--- src/rtl/draw_objects_pkg.sv ---
// Shared defaults and bus-slicing helper for the object renderer.
// Optional collision reporting is enabled with DRAW_OBJECTS_COLLISION_EN.
package draw_objects_pkg;

    localparam int DEF_COORD_W  = 12;
    localparam int DEF_SIZE_W   = 8;
    localparam int DEF_RGB_W    = 8;
    localparam int DEF_BG_COLOR = 0;

    localparam int SLICE_BUS_W = 256;
    localparam int SLICE_W     = 32;

    // Field k of a packed per-object bus; caller truncates to field width.
    function automatic logic [SLICE_W-1:0] obj_field(
        input logic [SLICE_BUS_W-1:0] i_bus,
        input int unsigned            i_k,
        input int unsigned            i_w
    );
        return SLICE_W'(i_bus >> (i_k * i_w));
    endfunction

endpackage

--- src/rtl/draw_objects_if.sv ---
// Pixel-stream and per-object bundle between the game logic and renderer.
// master drives counters/objects, slave returns pixel and collision data.
interface draw_objects_if
    import draw_objects_pkg::*;
#(
    parameter int NUM_OBJS = 3,
    parameter int COORD_W  = DEF_COORD_W,
    parameter int SIZE_W   = DEF_SIZE_W,
    parameter int RGB_W    = DEF_RGB_W
) ();

    logic [COORD_W-1:0]          col_counter;
    logic [COORD_W-1:0]          row_counter;
    logic [NUM_OBJS*COORD_W-1:0] obj_center_col;
    logic [NUM_OBJS*COORD_W-1:0] obj_center_row;
    logic [NUM_OBJS*SIZE_W-1:0]  obj_half_w;
    logic [NUM_OBJS*SIZE_W-1:0]  obj_half_h;
    logic [NUM_OBJS*RGB_W-1:0]   obj_color;
    logic [NUM_OBJS-1:0]         obj_enable;
    logic [RGB_W-1:0]            rgb;
    logic [NUM_OBJS-2:0]         collision;
    logic                        collision_valid;

    modport master (
        output col_counter, row_counter,
        output obj_center_col, obj_center_row,
        output obj_half_w, obj_half_h,
        output obj_color, obj_enable,
        input  rgb, collision, collision_valid
    );

    modport slave (
        input  col_counter, row_counter,
        input  obj_center_col, obj_center_row,
        input  obj_half_w, obj_half_h,
        input  obj_color, obj_enable,
        output rgb, collision, collision_valid
    );

endinterface

--- src/rtl/obj_hit_test.sv ---
// Combinational rectangle hit test for one object.
// Sums are one bit wider than coordinates so edges never wrap.
module obj_hit_test
    import draw_objects_pkg::*;
#(
    parameter int COORD_W = DEF_COORD_W,
    parameter int SIZE_W  = DEF_SIZE_W
) (
    input  logic [COORD_W-1:0] i_col,
    input  logic [COORD_W-1:0] i_row,
    input  logic [COORD_W-1:0] i_cc,
    input  logic [COORD_W-1:0] i_cr,
    input  logic [SIZE_W-1:0]  i_hw,
    input  logic [SIZE_W-1:0]  i_hh,
    input  logic               i_en,
    output logic               o_hit
);

    localparam int XW = COORD_W + 1;

    logic [XW-1:0] w_col;
    logic [XW-1:0] w_row;
    logic [XW-1:0] w_cc;
    logic [XW-1:0] w_cr;
    logic [XW-1:0] w_hw;
    logic [XW-1:0] w_hh;

    assign w_col = XW'(i_col);
    assign w_row = XW'(i_row);
    assign w_cc  = XW'(i_cc);
    assign w_cr  = XW'(i_cr);
    assign w_hw  = XW'(i_hw);
    assign w_hh  = XW'(i_hh);

    assign o_hit = i_en
                && (w_col + w_hw > w_cc)
                && (w_col < w_cc + w_hw)
                && (w_row + w_hh > w_cr)
                && (w_row < w_cr + w_hh);

endmodule

--- src/rtl/draw_objects_n.sv ---
// Priority compositor for NUM_OBJS rectangles with per-frame shadowing.
// Define DRAW_OBJECTS_COLLISION_EN to build the ball collision reporter.
module draw_objects_n
    import draw_objects_pkg::*;
#(
    parameter int NUM_OBJS  = 3,
    parameter int DISP_COLS = 800,
    parameter int DISP_ROWS = 600,
    parameter int COORD_W   = DEF_COORD_W,
    parameter int SIZE_W    = DEF_SIZE_W,
    parameter int RGB_W     = DEF_RGB_W,
    parameter int BG_COLOR  = DEF_BG_COLOR
) (
    input logic          clk,
    input logic          rst,
    draw_objects_if.slave bus
);

    localparam logic [RGB_W-1:0] BG = RGB_W'(BG_COLOR);
    localparam int CB = NUM_OBJS * COORD_W;
    localparam int SB = NUM_OBJS * SIZE_W;
    localparam int RB = NUM_OBJS * RGB_W;

    logic          w_frame_start;
    logic          w_visible;
    logic [CB-1:0] r_cc;
    logic [CB-1:0] r_cr;
    logic [SB-1:0] r_hw;
    logic [SB-1:0] r_hh;
    logic [RB-1:0] r_color;
    logic [NUM_OBJS-1:0] r_en;

    logic [NUM_OBJS-1:0] w_hit;
    logic [NUM_OBJS-1:0] r_hit;
    logic                r_vis;
    logic [RB-1:0]       r_color_p1;
    logic [RGB_W-1:0]    w_color [NUM_OBJS];
    logic [RGB_W-1:0]    w_sel;
    logic [RGB_W-1:0]    r_rgb;

    assign w_frame_start = (bus.col_counter == '0)
                        && (bus.row_counter == '0);
    assign w_visible = (bus.col_counter < COORD_W'(DISP_COLS))
                    && (bus.row_counter < COORD_W'(DISP_ROWS));

    always_ff @(posedge clk or posedge rst) begin
        if (rst) begin
            r_cc    <= '0;
            r_cr    <= '0;
            r_hw    <= '0;
            r_hh    <= '0;
            r_color <= '0;
            r_en    <= '0;
        end else if (w_frame_start) begin
            r_cc    <= bus.obj_center_col;
            r_cr    <= bus.obj_center_row;
            r_hw    <= bus.obj_half_w;
            r_hh    <= bus.obj_half_h;
            r_color <= bus.obj_color;
            r_en    <= bus.obj_enable;
        end
    end

    for (genvar k = 0; k < NUM_OBJS; k++) begin : g_obj
        logic [COORD_W-1:0] w_cc;
        logic [COORD_W-1:0] w_cr;
        logic [SIZE_W-1:0]  w_hw;
        logic [SIZE_W-1:0]  w_hh;

        assign w_cc = COORD_W'(obj_field(SLICE_BUS_W'(r_cc), k, COORD_W));
        assign w_cr = COORD_W'(obj_field(SLICE_BUS_W'(r_cr), k, COORD_W));
        assign w_hw = SIZE_W'(obj_field(SLICE_BUS_W'(r_hw), k, SIZE_W));
        assign w_hh = SIZE_W'(obj_field(SLICE_BUS_W'(r_hh), k, SIZE_W));
        assign w_color[k] =
            RGB_W'(obj_field(SLICE_BUS_W'(r_color_p1), k, RGB_W));

        obj_hit_test #(
            .COORD_W (COORD_W),
            .SIZE_W  (SIZE_W)
        ) u_hit (
            .i_col (bus.col_counter),
            .i_row (bus.row_counter),
            .i_cc  (w_cc),
            .i_cr  (w_cr),
            .i_hw  (w_hw),
            .i_hh  (w_hh),
            .i_en  (r_en[k]),
            .o_hit (w_hit[k])
        );
    end

    // Colours ride along with the hits so a frame-start shadow load
    // cannot recolour a pixel already in flight.
    always_ff @(posedge clk or posedge rst) begin
        if (rst) begin
            r_hit      <= '0;
            r_vis      <= 1'b0;
            r_color_p1 <= '0;
            r_rgb      <= BG;
        end else begin
            r_hit      <= w_visible ? w_hit : '0;
            r_vis      <= w_visible;
            r_color_p1 <= r_color;
            r_rgb      <= r_vis ? w_sel : BG;
        end
    end

    always_comb begin
        w_sel = BG;
        for (int k = NUM_OBJS - 1; k >= 0; k--) begin
            if (r_hit[k]) w_sel = w_color[k];
        end
    end

    assign bus.rgb = r_rgb;

`ifdef DRAW_OBJECTS_COLLISION_EN
    logic                r_fs1;
    logic                r_primed;
    logic                r_cvalid;
    logic [NUM_OBJS-2:0] r_acc;
    logic [NUM_OBJS-2:0] r_coll;
    logic [NUM_OBJS-2:0] w_pair;

    always_comb begin
        w_pair = '0;
        for (int k = 1; k < NUM_OBJS; k++) begin
            w_pair[k-1] = r_hit[0] & r_hit[k];
        end
    end

    // r_fs1 marks stage 1 holding the frame-start pixel, which
    // already belongs to the new frame.
    always_ff @(posedge clk or posedge rst) begin
        if (rst) begin
            r_fs1    <= 1'b0;
            r_primed <= 1'b0;
            r_cvalid <= 1'b0;
            r_acc    <= '0;
            r_coll   <= '0;
        end else begin
            r_fs1    <= w_frame_start;
            r_cvalid <= 1'b0;
            if (r_fs1) begin
                r_acc    <= w_pair;
                r_primed <= 1'b1;
                if (r_primed) begin
                    r_coll   <= r_acc;
                    r_cvalid <= 1'b1;
                end
            end else begin
                r_acc <= r_acc | w_pair;
            end
        end
    end

    assign bus.collision       = r_coll;
    assign bus.collision_valid = r_cvalid;
`else
    assign bus.collision       = '0;
    assign bus.collision_valid = 1'b0;
`endif

endmodule

--- src/flat_wrapper.sv ---
// flat-port wrapper written by rule: the top's interface ports become plain ports
module draw_objects_n_flat import draw_objects_pkg::*;
#(
    parameter int NUM_OBJS  = 3,
    parameter int DISP_COLS = 800,
    parameter int DISP_ROWS = 600,
    parameter int COORD_W   = DEF_COORD_W,
    parameter int SIZE_W    = DEF_SIZE_W,
    parameter int RGB_W     = DEF_RGB_W,
    parameter int BG_COLOR  = DEF_BG_COLOR
)
  (clk, rst, bus_col_counter, bus_row_counter, bus_obj_center_col, bus_obj_center_row, bus_obj_half_w, bus_obj_half_h, bus_obj_color, bus_obj_enable, bus_rgb, bus_collision, bus_collision_valid);
  draw_objects_if #(.NUM_OBJS(NUM_OBJS), .COORD_W(COORD_W), .SIZE_W(SIZE_W), .RGB_W(RGB_W)) bus_i ();
  input logic clk;
  input logic rst;
  input wire logic [$bits(bus_i.col_counter)-1:0] bus_col_counter;
  input wire logic [$bits(bus_i.row_counter)-1:0] bus_row_counter;
  input wire logic [$bits(bus_i.obj_center_col)-1:0] bus_obj_center_col;
  input wire logic [$bits(bus_i.obj_center_row)-1:0] bus_obj_center_row;
  input wire logic [$bits(bus_i.obj_half_w)-1:0] bus_obj_half_w;
  input wire logic [$bits(bus_i.obj_half_h)-1:0] bus_obj_half_h;
  input wire logic [$bits(bus_i.obj_color)-1:0] bus_obj_color;
  input wire logic [$bits(bus_i.obj_enable)-1:0] bus_obj_enable;
  output wire logic [$bits(bus_i.rgb)-1:0] bus_rgb;
  output wire logic [$bits(bus_i.collision)-1:0] bus_collision;
  output wire logic [$bits(bus_i.collision_valid)-1:0] bus_collision_valid;
  assign bus_i.col_counter = bus_col_counter;
  assign bus_i.row_counter = bus_row_counter;
  assign bus_i.obj_center_col = bus_obj_center_col;
  assign bus_i.obj_center_row = bus_obj_center_row;
  assign bus_i.obj_half_w = bus_obj_half_w;
  assign bus_i.obj_half_h = bus_obj_half_h;
  assign bus_i.obj_color = bus_obj_color;
  assign bus_i.obj_enable = bus_obj_enable;
  assign bus_rgb = bus_i.rgb;
  assign bus_collision = bus_i.collision;
  assign bus_collision_valid = bus_i.collision_valid;
  draw_objects_n #(.NUM_OBJS(NUM_OBJS), .DISP_COLS(DISP_COLS), .DISP_ROWS(DISP_ROWS), .COORD_W(COORD_W), .SIZE_W(SIZE_W), .RGB_W(RGB_W), .BG_COLOR(BG_COLOR)) u_core (.clk(clk), .rst(rst), .bus(bus_i));
endmodule
--- config.mk ---
export PLATFORM = asap7
export DESIGN_NAME = draw_objects_n_flat
export DESIGN_NICKNAME = d
export VERILOG_FILES = /design/src/rtl/draw_objects_pkg.sv /design/src/rtl/draw_objects_if.sv /design/src/rtl/obj_hit_test.sv /design/src/rtl/draw_objects_n.sv /design/src/flat_wrapper.sv
export SDC_FILE = /design/constraint.sdc
export NUM_CORES = 1
export LEC_CHECK = 0
export BUFFER_PORTS_ARGS = -buffer_cell BUFx2_ASAP7_75t_R
export CAP_MARGIN = 25
export CORE_UTILIZATION = 61
export CORNER = TC
export DETAILED_ROUTE_END_ITERATION = 12
export MAX_ROUTING_LAYER = M5
export PLACE_DENSITY_LB_ADDON = 0.08
export SETUP_SLACK_MARGIN = 5.0
export SLEW_MARGIN = 20
export SYNTH_ARGS = -nofsm -noshare
export SYNTH_HDL_FRONTEND = slang
export SYNTH_SLANG_ARGS = --single-unit
--- constraint.sdc ---
# times in ps, capacitances in fF
create_clock -name clk -period 678 [get_ports clk]
set_clock_uncertainty 5 [all_clocks]
set_input_delay 101.7 -clock clk [delete_from_list [all_inputs] [get_ports clk]]
set_output_delay 101.7 -clock clk [all_outputs]
set_load 3 [all_outputs]
Yosys cells after proc, flatten, opt, wreduce, memory -nomap -nowiden
Index checks and enable logic that the tools add are counted.
{"block": "totals", "regBits": 183, "latch_bits": 0, "ramBits": 0, "romBits": 0, "n_memories": 0}
{"block": "classes", "addsub": 12, "multipliers": 0, "n_div": 0, "n_lt_le_gt_ge": 14, "n_eq_ne": 0, "shifts": 0, "mux": 5, "n_bitwise": 0, "reduce_logical": 16}
{"cell": "12-bit by 8-bit adder with 13-bit output", "n": 12}
{"cell": "13-bit by 12-bit greater-than comparator with 1-bit output", "n": 6}
{"cell": "12-bit by 13-bit < comparator with 1-bit output", "n": 6}
{"cell": "8-bit 2-to-1 mux", "n": 4}
{"cell": "12-bit zero test", "n": 2}
{"cell": "12-bit by 10-bit < comparator with 1-bit output, second input constant", "n": 2}
{"cell": "1-bit logical AND", "n": 14}
{"cell": "3-bit 2-to-1 mux", "n": 1}

Logic depth before layout (Yosys ltp)
Gate-level depths: netlist (run 1).
{"block": "depth", "ltp_word": 7, "mapped_depth": 16, "mapped_depth_nobuf": 15}

Hierarchy
A second synthesis (run 1) with hierarchy kept.
{"block": "unflattened", "cells_unflattened": 2052, "hier_area_um2": 274.089}
{"module": "draw_objects_n", "n_inst": 1, "cells_each": 747, "area_per_inst_um2": 117.908, "seq_area_each_um2": 69.372}
{"module": "obj_hit_test (u_core.g_obj[1].u_hit ...)", "n_inst": 2, "cells_each": 422, "area_per_inst_um2": 49.630, "seq_area_each_um2": 0.000}
{"module": "obj_hit_test (u_core.g_obj[0].u_hit)", "n_inst": 1, "cells_each": 461, "area_per_inst_um2": 56.920, "seq_area_each_um2": 0.000}

Worst setup path after synthesis (run 1)
OpenSTA, ideal clock, no wires.
{"block": "synth_path", "path_kind": "input -> register", "start": "input bus_row_counter[0]", "end": "register u_core.r_hit[1]", "arrival_ps": 526.1, "path_slack_ps": 122.7, "path_stages": 15, "path_buffers": 1, "path_cell_list": "BUFx2 > NAND2x1 > FAx1 > INVx1 > FAx1 > OR2x2 > AOI221x1 > NOR2x1 > XNOR2x2 > XNOR2x2 > AND5x1 > AO221x1 > OA211x2 > AO221x1 > AND5x1"}
{"block": "synth_via", "elab_chain_len": 5, "word_cells_on_any_way": 8, "classes_between": "add/sub: 1; order compare: 3; mux: 1; reduce/logical: 3"}
{"item": "start: declaration", "line_no": "flat_wrapper.sv:17", "rtl": "input wire logic [$bits(bus_i.row_counter)-1:0] bus_row_counter;"}
{"item": "12-bit by 8-bit adder with 13-bit output", "line_no": "obj_hit_test.sv:38", "rtl": "&& (w_row + w_hh > w_cr)"}
{"item": "13-bit by 12-bit greater-than comparator with 1-bit output", "line_no": "obj_hit_test.sv:38"}
{"item": "1-bit logical AND", "line_no": "obj_hit_test.sv:38"}
{"item": "1-bit logical AND", "line_no": "obj_hit_test.sv:39", "rtl": "&& (w_row < w_cr + w_hh);"}
{"item": "3-bit 2-to-1 mux (*)", "line_no": "draw_objects_n.sv:101", "rtl": "r_hit <= w_visible ? w_hit : '0;"}
{"item": "end signal: assignment", "line_no": "draw_objects_n.sv:101"}
{"item": "end: declaration", "line_no": "draw_objects_n.sv:34", "rtl": "logic [NUM_OBJS-1:0] r_hit;"}
Mark *: on every way between the ends. The rest lies on a longest branch, timed or not.
A chain may end at the register's enable or synchronous reset.

Final worst setup path (run 1)
{"block": "layout_path", "start": "register u_core.r_hh[8]", "end": "register u_core.r_hit[1]"}
{"block": "layout_via", "elab_chain_len": 5, "word_cells_on_any_way": 7, "classes_between": "add/sub: 2; order compare: 2; mux: 1; reduce/logical: 2"}
{"item": "start: declaration", "line_no": "draw_objects_n.sv:29", "rtl": "logic [SB-1:0] r_hh;"}
{"item": "start signal: assignment", "line_no": "draw_objects_n.sv:58", "rtl": "r_hh <= bus.obj_half_h;"}
{"item": "12-bit by 8-bit adder with 13-bit output", "line_no": "obj_hit_test.sv:38"}
{"item": "13-bit by 12-bit greater-than comparator with 1-bit output", "line_no": "obj_hit_test.sv:38"}
{"item": "1-bit logical AND", "line_no": "obj_hit_test.sv:38"}
{"item": "1-bit logical AND (*)", "line_no": "obj_hit_test.sv:39"}
{"item": "3-bit 2-to-1 mux (*)", "line_no": "draw_objects_n.sv:101"}
Marked as above.

==> flow_metrics.tcl, run 1 <==
set metrics [dict create \
    worstPathCellList "INVx1 -> NAND2x1 -> FAx1 -> INVx1 -> FAx1 -> OR2x2 -> AOI221x1 -> NOR2x1 -> XNOR2x2 -> XNOR2x2 -> AND5x1 -> AO221x1 -> OA211x2 -> AO221x1 -> AND5x1" \
    cp_data_required_time_ps 745 \
    synth_xor_area_frac 0.1318 \
    slew_viol_final 0 \
    final_nets 2294 \
    syn_avg_cell_area_um2 0.1350 \
    viasPerCell 7.943 \
    cts-resized-gates 0 \
    cp-end-kind "flip-flop" \
    syn_area_um2 252.4 \
    cts-root-buf "BUFx4" \
    fin_area_um2 272.8 \
    drt_iter0_markers 511 \
    critPathArrivalTime_ps 631 \
    multi_input_area_um2 163.2 \
    area_growth_pct 8.094 \
    register_area_um2 69.37 \
    grt_pass1_vias 16690 \
    rsz0062_at_grt "no" \
    tns_ps 0 \
    globalRouteTotalUtil 0.1669 \
    seq_area_frac_synth 0.2749 \
    h-tree-depth 4 \
    ir_worst_vdd_mv 1.835 \
    vias 17990 \
    port_buffers 180 \
    clock_latency_ps 96 \
    fmax_mhz 1773 \
    grt_max_degree 100 \
    synthArstFlopShare 1.000 \
    cp.depth 15 \
    synthTopCellsByArea "DFFASRHQNx1, XNOR2x2, OA21x2" \
    yosys.area.top_type "DFFASRHQNx1" \
    first_pass_iters 4 \
    leakagePower_nw 243.1 \
    ios 184 \
    period_share 0.8318 \
    hold_path.class "input pin to flip-flop" \
    cts_tree "done" \
    placed_cell_area_um2 266.4 \
    post-cts-setup-buffers 0 \
    yosys_warnings 1 \
    ff2ff_path_depth 15 \
    finalWeightedCongestion 0.6699 \
    start_kind "flip-flop" \
    hpwlAfterDp_um 4036 \
    path_buf_inv 2 \
    clk_path_buf_depth 2 \
    drv_cap 0 \
    clock-sinks 183 \
    wirelength_um 5283 \
    die-area_um2 499.0 \
    coreArea_um2 411.2 \
    yosysUniqueCellTypes 60 \
    synth_comb_area_leader "compound AO/OA/AOI/OAI gates" \
    cp_top_family "simple AND/OR/NAND/NOR gates" \
    fillers 2291 \
    yosysTopAreaCellShare 0.2749 \
    cp_max_fo 7 \
    grt_pass1_wl_um 8336 \
    numCtsBuffers 17 \
    synth_ff_type "DFFASRHQNx1" \
    tightest_slew_ps 209.3 \
    fp.dieW_um 22.34 \
    finalSetupViolCount 0 \
    gr-total-overflow 0 \
    ant_nets 0 \
    crit_slowest_cell "DFFASRHQNx1" \
    synth-seq-cells 183 \
    rows 75 \
    drive_above_1_share 0.4444 \
    drc 0 \
    synth_fa_ha_area_frac 0.05714 \
    path_class "flip-flop to flip-flop" \
    max_slew_margin 0.3458 \
    routedWlPerCell_um 2.332 \
    synthSimpleGateAreaFrac 0.1832 \
    power_density_mw_per_mm2 2421 \
    max_stage_delay_ps 89 \
    synth_cells 1869 \
    status "finished, final reports clean" \
    start_util 0.6138 \
    holdBufCountCts 0 \
    diodes 0 \
    finalHoldViolCount 0 \
    min_period_ps 563.9 \
    die_h_um 22.34 \
    hold_depth 2 \
    clk_pin_slew_worst_paths_ps 19 \
    synth-compound-area-share 0.2746 \
]
## path summary, 6_finish.rpt
kind                              startpoint              endpoint  slack (ps)
max in group asynchronous                rst        u_core.r_cr[4]         464
min reg2reg                u_core.r_color[2]  u_core.r_color_p1[2]          42
max                           u_core.r_hh[8]       u_core.r_hit[1]         114
min                        bus_obj_half_h[9]        u_core.r_hh[9]          22
max reg2reg                   u_core.r_hh[8]       u_core.r_hit[1]         114
min in group asynchronous                rst        u_core.r_cc[0]          41
## per-layer routing
| layer | vias to the layer above | routed length [um] | global-route usage |
|---|---|---|---|
| M1 | 6729 | - | - |
| M2 | 10090 | 2009 | 0.2995 |
| M3 | 1004 | 2599 | 0.2566 |
| M4 | 166 | 471 | 0.02975 |
| M5 | 0 | 203 | 0.04156 |
| M6 | 0 | 0 | - |
| M7 | - | 0 | - |
## logic make-up after synthesis
family | Yosys count
AOI/OAI and AO/OA | 561
xor gates and xnor gates | 207
adders and majority gates | 99
buffers and inverters | 314
DFF | 183
other | 2
and+or+nand+nor | 503
## power breakdown
group | internal, W | switching [W] | total [W] | leakage (nW)
clock network | 0.000126 | 0.000141 | 0.000267 | 7.46
logic | 0.0000587 | 0.0000682 | 0.000127 | 198
registers | 0.000266 | 0.0000000687 | 0.000266 | 37.2
## synthesized netlist by cell type, types with 5 or more instances
library cell and n:
NAND3x1 8, BUFx2 137, OR2x2 42, OAI21x1 23, AOI22x1 8, BUFx3 11
AND4x1 11, XNOR2x2 151, OA21x2 191, OAI22x1 15, AOI21x1 29, FAx1 19
OR4x1 29, OA222x2 8, AND2x2 83, AO221x1 43, NOR2x1 30, XOR2x2 52
AOI221x1 17, AO21x1 83, AND3x1 27, AO211x2 7, OA22x2 18, AO32x1 9
MAJx2 77, INVx1 147, OR3x1 39, NAND2x1 210, INVx2 6, AO222x2 5
AO22x1 29, AOI211x1 10, DFFASRHQNx1 183, AO31x2 13, AND5x1 10, OA31x2 6
OA211x2 40
## layout by cell type (no fill, tap or decap), types with 40 or more instances in the layout
cell type and n:
AND2x2 83, AO21x1 83, AO221x1 43, BUFx2 182, DFFASRHQNx1 183, INVx1 146
MAJx2 77, NAND2x1 210, OA211x2 40, OA21x2 191, OR2x2 42, TIEHIx1 183
XNOR2x2 151, XOR2x2 52
## registers in the layout, indices dropped and copies added (netlist names)
register and count:
u_core.r_cc 36, u_core.r_cr 36, u_core.r_color 24, u_core.r_color_p1 24, u_core.r_hh 24, u_core.r_hw 24
u_core.bus.rgb 8, u_core.r_en 3, u_core.r_hit 3, u_core.r_vis 1
## layout make-up
class                      count  share of cell area
clock buffer                  20             0.01363
tie                          186             0.02983
inverter                     154             0.02528
multi-input combinational   1370              0.5982
tap                          150             0.01604
clock inverter                12            0.009888
sequential                   183              0.2543
timing repair buffer         190             0.05281
## through the flow
step | instances | setup slack (ps) | total power, W | hold slack, ps | util
floorplan | 2053 | 71.28 | 0.0003772 | 48.32 | -
CTS | 2265 | 113.5 | 0.0006637 | 12.50 | 0.6634
detailed placement | 2233 | 78.05 | 0.0003997 | 49.33 | 0.6478
finish | 2265 | 114.1 | 0.0006603 | 21.88 | 0.6634
global route | 2265 | 101.1 | 0.0006813 | 11.95 | 0.6634
global placement | 2233 | 84.51 | 0.0003984 | 49.22 | 0.6478
Power figures use the tool's default switching activity.
==> run 2: changes to the inputs <==
ABC_AREA = 1   (was default)
CORE_UTILIZATION = 62   (was 61)
clock period = 580 ps   (was 678 ps; I/O delays follow)
==> flow_metrics.tcl, run 2 <==
set metrics [dict create \
    cp_top_family "adder cells" \
    cts_tree "done" \
    drc 0 \
    finalWeightedCongestion 0.6638 \
    tns_ps 0 \
    grt_pass1_wl_um 8715 \
    crit_slowest_cell "FAx1" \
    area_growth_pct 10.06 \
    hold_path.class "input pin to flip-flop" \
    yosysUniqueCellTypes 43 \
    routedWlPerCell_um 1.930 \
    yosys.area.top_type "DFFASRHQNx1" \
    fin_util 0.6902 \
    h-tree-depth 4 \
    synth_common_cells "NAND2x1, INVx1, NOR2x1" \
    seq_area_frac_synth 0.2481 \
    post-cts-setup-buffers 0 \
    status "finished, final reports clean" \
    cts-resized-gates 0 \
    yosys_warnings 1 \
    ant_nets 0 \
    fillers 2458 \
    power_w 0.0008259 \
    numCtsBuffers 17 \
    fp.dieW_um 23.24 \
    synth_ff_type "DFFASRHQNx1" \
    wirelength_um 5397 \
    synthMostInstantiatedCell "NAND2x1" \
    globalRouteTotalUtil 0.1616 \
    diodes 0 \
    ir_worst_vdd_mv 2.811 \
    critPathArrivalTime_ps 550 \
    ios 184 \
    drv_cap 0 \
    path_class "flip-flop to flip-flop" \
    gr-total-overflow 0 \
    fin_area_um2 307.7 \
    finalHoldViolCount 0 \
    syn_area_um2 279.6 \
    viasPerCell 6.850 \
    clk_pin_slew_worst_paths_ps 22 \
    clk_path_buf_depth 2 \
    cp_data_required_time_ps 649 \
    rows 78 \
    port_buffers 180 \
    grt_max_degree 154 \
    register_area_um2 69.37 \
    final_cell_mix "NAND2x1, INVx1, NOR2x1" \
    synthArstFlopShare 1.000 \
    finalSetupViolCount 0 \
    vias 19160 \
    yosysTopAreaCellShare 0.2481 \
    clock-sinks 183 \
    synth_cells 2297 \
    dp.cells 2709 \
    clock_latency_ps 95 \
    final_cells 2797 \
    die-area_um2 539.9 \
    holdBufCountCts 0 \
    multi_input_area_um2 185.0 \
    tightest_slew_ps 204.2 \
    power_density_mw_per_mm2 2684 \
    max_stage_delay_ps 91 \
    worstPathCellList "INVx1 -> FAx1 -> FAx1 -> XOR2x2 -> AND3x1 -> OA21x2 -> NOR2x1 -> AOI21x1 -> OAI21x1 -> NOR3x1 -> NOR2x1 -> OAI21x1 -> NAND3x1 -> NOR3x1" \
    rsz0062_at_grt "no" \
    cp-end-kind "flip-flop" \
    fmax_mhz 2076 \
    max_slew_margin 0.3619 \
    start_util 0.6272 \
    period_share 0.8307 \
    hpwlAfterDp_um 4471 \
    synthTopCellsByArea "DFFASRHQNx1, NAND2x1, NOR2x1" \
    drive_above_1_share 0.2847 \
    die_h_um 23.24 \
    reg_top3 "u_core.r_cc: 36 flops, u_core.r_cr: 36 flops" \
    min_period_ps 481.8 \
    leakagePower_nw 258.9 \
    start_kind "flip-flop" \
    cts-root-buf "BUFx4" \
    final_nets 2821 \
    drt_iter0_markers 290 \
    grt_pass1_vias 18060 \
    path_buf_inv 1 \
    synth-seq-cells 183 \
    coreArea_um2 445.8 \
    slew_viol_final 0 \
    placed_cell_area_um2 296.3 \
    syn_avg_cell_area_um2 0.1217 \
    cp_max_fo 5 \
    first_pass_iters 3 \
    layout_commonest_cell "NAND2x1" \
]
==> run 2: through the flow <==
stage	hold slack, ps	worst slack [ps]
after CTS	1.146	97.42
after floorplan	48.32	77.58
after detailed placement	49.58	53.08
final	8.992	98.22
after global placement	49.27	57.82
after global routing	0.05247	80.38
==> run 2: cells by family (layout without fill, tap and decap cells) <==
kind of cell               Yosys count  in the layout  synth area share
and+or+nand+nor                    872            872            0.3009
AOI/OAI and AO/OA                  597            597            0.2420
buffers and inverters              438            598           0.09001
DFF                                183            183            0.2481
xor gates and xnor gates           165            165           0.09491
adders and majority gates           40             40           0.02373
other                                2            186         0.0003129
==> run 2: layer usage <==
metal,part of all wire,wire length (um),global-route usage,vias to the layer above
M2,0.36,1966,0.2730,10580
M5,0.027,144,0.02844,0
M3,0.53,2881,0.2695,740
M6,0,0,-,0
M4,0.075,405,0.03066,128
M7,0,0,-,-
M1,-,-,-,7708
==> run 2: worst reg2reg max path, stage delays in order, from the launching register on <==
cell and delay, ps:
DFFASRHQNx1 87, INVx1 31, FAx1 35, FAx1 91, XOR2x2 48, AND3x1 26
OA21x2 24, NOR2x1 11, AOI21x1 14, OAI21x1 13, NOR3x1 17, NOR2x1 14
OAI21x1 16, NAND3x1 14, NOR3x1 15
==> run 2: path summary, 6_finish.rpt <==
| check | from | to | slack [ps] | cells past startpoint |
|---|---|---|---|---|
| worst max-delay path | u_core.r_hw[1] | u_core.r_hit[0] | 98 | 14 |
| worst min-delay path | bus_obj_half_h[12] | u_core.r_hh[12] | 9 | 2 |
| worst max register to register | u_core.r_hw[1] | u_core.r_hit[0] | 98 | 14 |
| worst min register to register | u_core.r_color[17] | u_core.r_color_p1[17] | 43 | 1 |
| max in group asynchronous | rst | u_core.r_hh[8] | 411 | 3 |
| min in group asynchronous | rst | u_core.r_cc[24] | 14 | 2 |
==> run 2: final cells by class <==
type                       count  share of cell area
inverter                     310             0.04497
multi-input combinational   1674              0.6011
clock inverter                13             0.01204
sequential                   183              0.2254
timing repair buffer         257             0.06373
tie                          186             0.02644
clock buffer                  18             0.01151
tap                          156             0.01478
==> run 2: where the power goes <==
group | switching [W] | internal, W | total [W]
registers | 0.000000124 | 0.000311 | 0.000311
clock network | 0.000173 | 0.000146 | 0.000320
logic | 0.000119 | 0.0000758 | 0.000196
==> run 3: changes to the inputs <==
CORE_UTILIZATION = 56   (was 62)
clock period = 390 ps   (was 580 ps; I/O delays follow)
==> flow_metrics.tcl, run 3 (synthesized netlist as in run 2, its figures left out) <==
set metrics [dict create \
    fin_area_um2 351.4 \
    power_density_mw_per_mm2 4084 \
    min_period_ps 445.6 \
    final_cell_mix "NAND2x1, BUFx2, BUFx3" \
    vias 21570 \
    diodes 0 \
    tns_ps -132.9 \
    fin_hold_ws_ps 5.677 \
    path_class "flip-flop to flip-flop" \
    dp.cells 3062 \
    finalWeightedCongestion 0.6751 \
    drive_above_1_share 0.3963 \
    globalRouteTotalUtil 0.1733 \
    cp_data_required_time_ps 459 \
    fp.dieW_um 24.34 \
    reg_top3 "u_core.r_cc: 36 flops, u_core.r_cr: 36 flops" \
    final_cells 3285 \
    start_util 0.5662 \
    placed_cell_area_um2 328.8 \
    violations "negative setup slack" \
    max_slew_margin 0.4120 \
    port_buffers 180 \
    finalHoldViolCount 0 \
    dp_slack_ps -66.03 \
    ant_nets 0 \
    die_h_um 24.34 \
    regToRegStartpoint "u_core.r_hh[16]" \
    ir_worst_vdd_mv 3.576 \
    startpoint "u_core.r_hh[16]" \
    ios 184 \
    cts-root-buf "BUFx8" \
    h-tree-depth 4 \
    clock_latency_ps 87 \
    cts_tree "done" \
    cp_max_fo 4 \
    status "finished with violations" \
    coreArea_um2 493.8 \
    hp-start "bus_obj_center_col[7]" \
    wirelength_um 6304 \
    grt_max_degree 72 \
    rows 82 \
    clock-sinks 183 \
    grt_pass1_wl_um 10110 \
    numCtsBuffers 17 \
    final_nets 3301 \
    rsz0062_at_grt "yes" \
    routedWlPerCell_um 1.919 \
    leakagePower_nw 331.7 \
    clk_pin_slew_worst_paths_ps 17 \
    grt_pass1_vias 21070 \
    clk_path_buf_depth 2 \
    hpwlAfterDp_um 5241 \
    die-area_um2 592.6 \
    setup_ws_ps -55.62 \
    drt_iter0_markers 327 \
    hold_path.class "input pin to flip-flop" \
    start_kind "flip-flop" \
    critPathArrivalTime_ps 515 \
    drv_cap 0 \
    area_growth_pct 25.70 \
    finalSetupViolCount 3 \
    slew_viol_final 0 \
    viasPerCell 6.565 \
    tightest_slew_ps 188.2 \
    layout_commonest_cell "NAND2x1" \
    fmax_mhz 2244 \
    period_share 1.143 \
    gr-total-overflow 0 \
    drc 0 \
    cp-end-kind "flip-flop" \
    first_pass_iters 6 \
]
run 3: cell types whose count changed in the layout (fill, tap and decap cells not counted), sizes merged:
cell,previous run,this run
BUF,275,754
INV,313,317
CKINVDC,10,7
run 3: final cells by class:
class	count	area (um2)
clock buffers	17	5.307
clock inverters	14	3.208
fillers	2715	142.3
inverters	310	13.98
multi-input cells	1674	185.1
flip-flops and latches	183	69.37
well taps	164	4.782
tie cells	186	8.136
repair buffers	737	61.57
run 3: critical path: stages (launching register included):
cell and delay [ps]:
DFFASRHQNx1 70, OR2x2 33, FAx1 36, INVx1 23, FAx1 50, BUFx3 26
NOR2x1 16, NOR2x1 14, NAND2x1 18, OAI22x1 15, AO21x1 21, AO21x1 23
NAND2x1 14, AOI21x1 11, AOI21x1 15, OAI21x1 12, NAND2x1 17, NOR3x1 13
run 3: power by group:
part / internal [W] / switching, W
clock network: 0.000320 / 0.000285
logic: 0.000169 / 0.000197
registers: 0.000464 / 0.000000188
total: 0.000953 / 0.000482
run 3: final timing paths:
| path | endpoint | slack [ps] | depth (start not counted) |
|---|---|---|---|
| max | u_core.r_hit[2] | -56 | 17 |
| min | u_core.r_cc[7] | 6 | 3 |
| max reg2reg | u_core.r_hit[2] | -56 | 17 |
| min reg2reg | u_core.r_color_p1[7] | 44 | 1 |
| max in group asynchronous | u_core.r_cr[28] | 230 | 4 |
| min in group asynchronous | u_core.r_color[16] | 10 | 3 |
run 3: per-stage QoR:
| step | power, W | util |
|---|---|---|
| after global routing | 0.001477 | 0.7117 |
| after global placement | 0.0008030 | 0.6659 |
| after detailed placement | 0.0008068 | 0.6659 |
| final | 0.001435 | 0.7117 |
| after floorplan | 0.0007127 | - |
| after CTS | 0.001443 | 0.7109 |
run 3: timing repair:
item / in CTS / in global routing
gates resized for setup: 1 / 0
pin swaps: 19 / 8
endpoints found under the hold margin: 179 / 3
hold buffers: 180 / 3
gates cloned: 0 / 0
setup endpoints to repair: 3 / 3
setup buffers: 7 / 2
run 3: per-layer routing:
metal | share of wire | up-vias | wire length, um | global-route usage
M1 | - | 8670 | - | -
M2 | 0.36 | 11840 | 2250 | 0.2865
M3 | 0.54 | 905 | 3384 | 0.2983
M4 | 0.072 | 151 | 455 | 0.02469
M5 | 0.034 | 0 | 214 | 0.03318
M6 | 0 | 0 | 0 | -
M7 | 0 | - | 0 | -
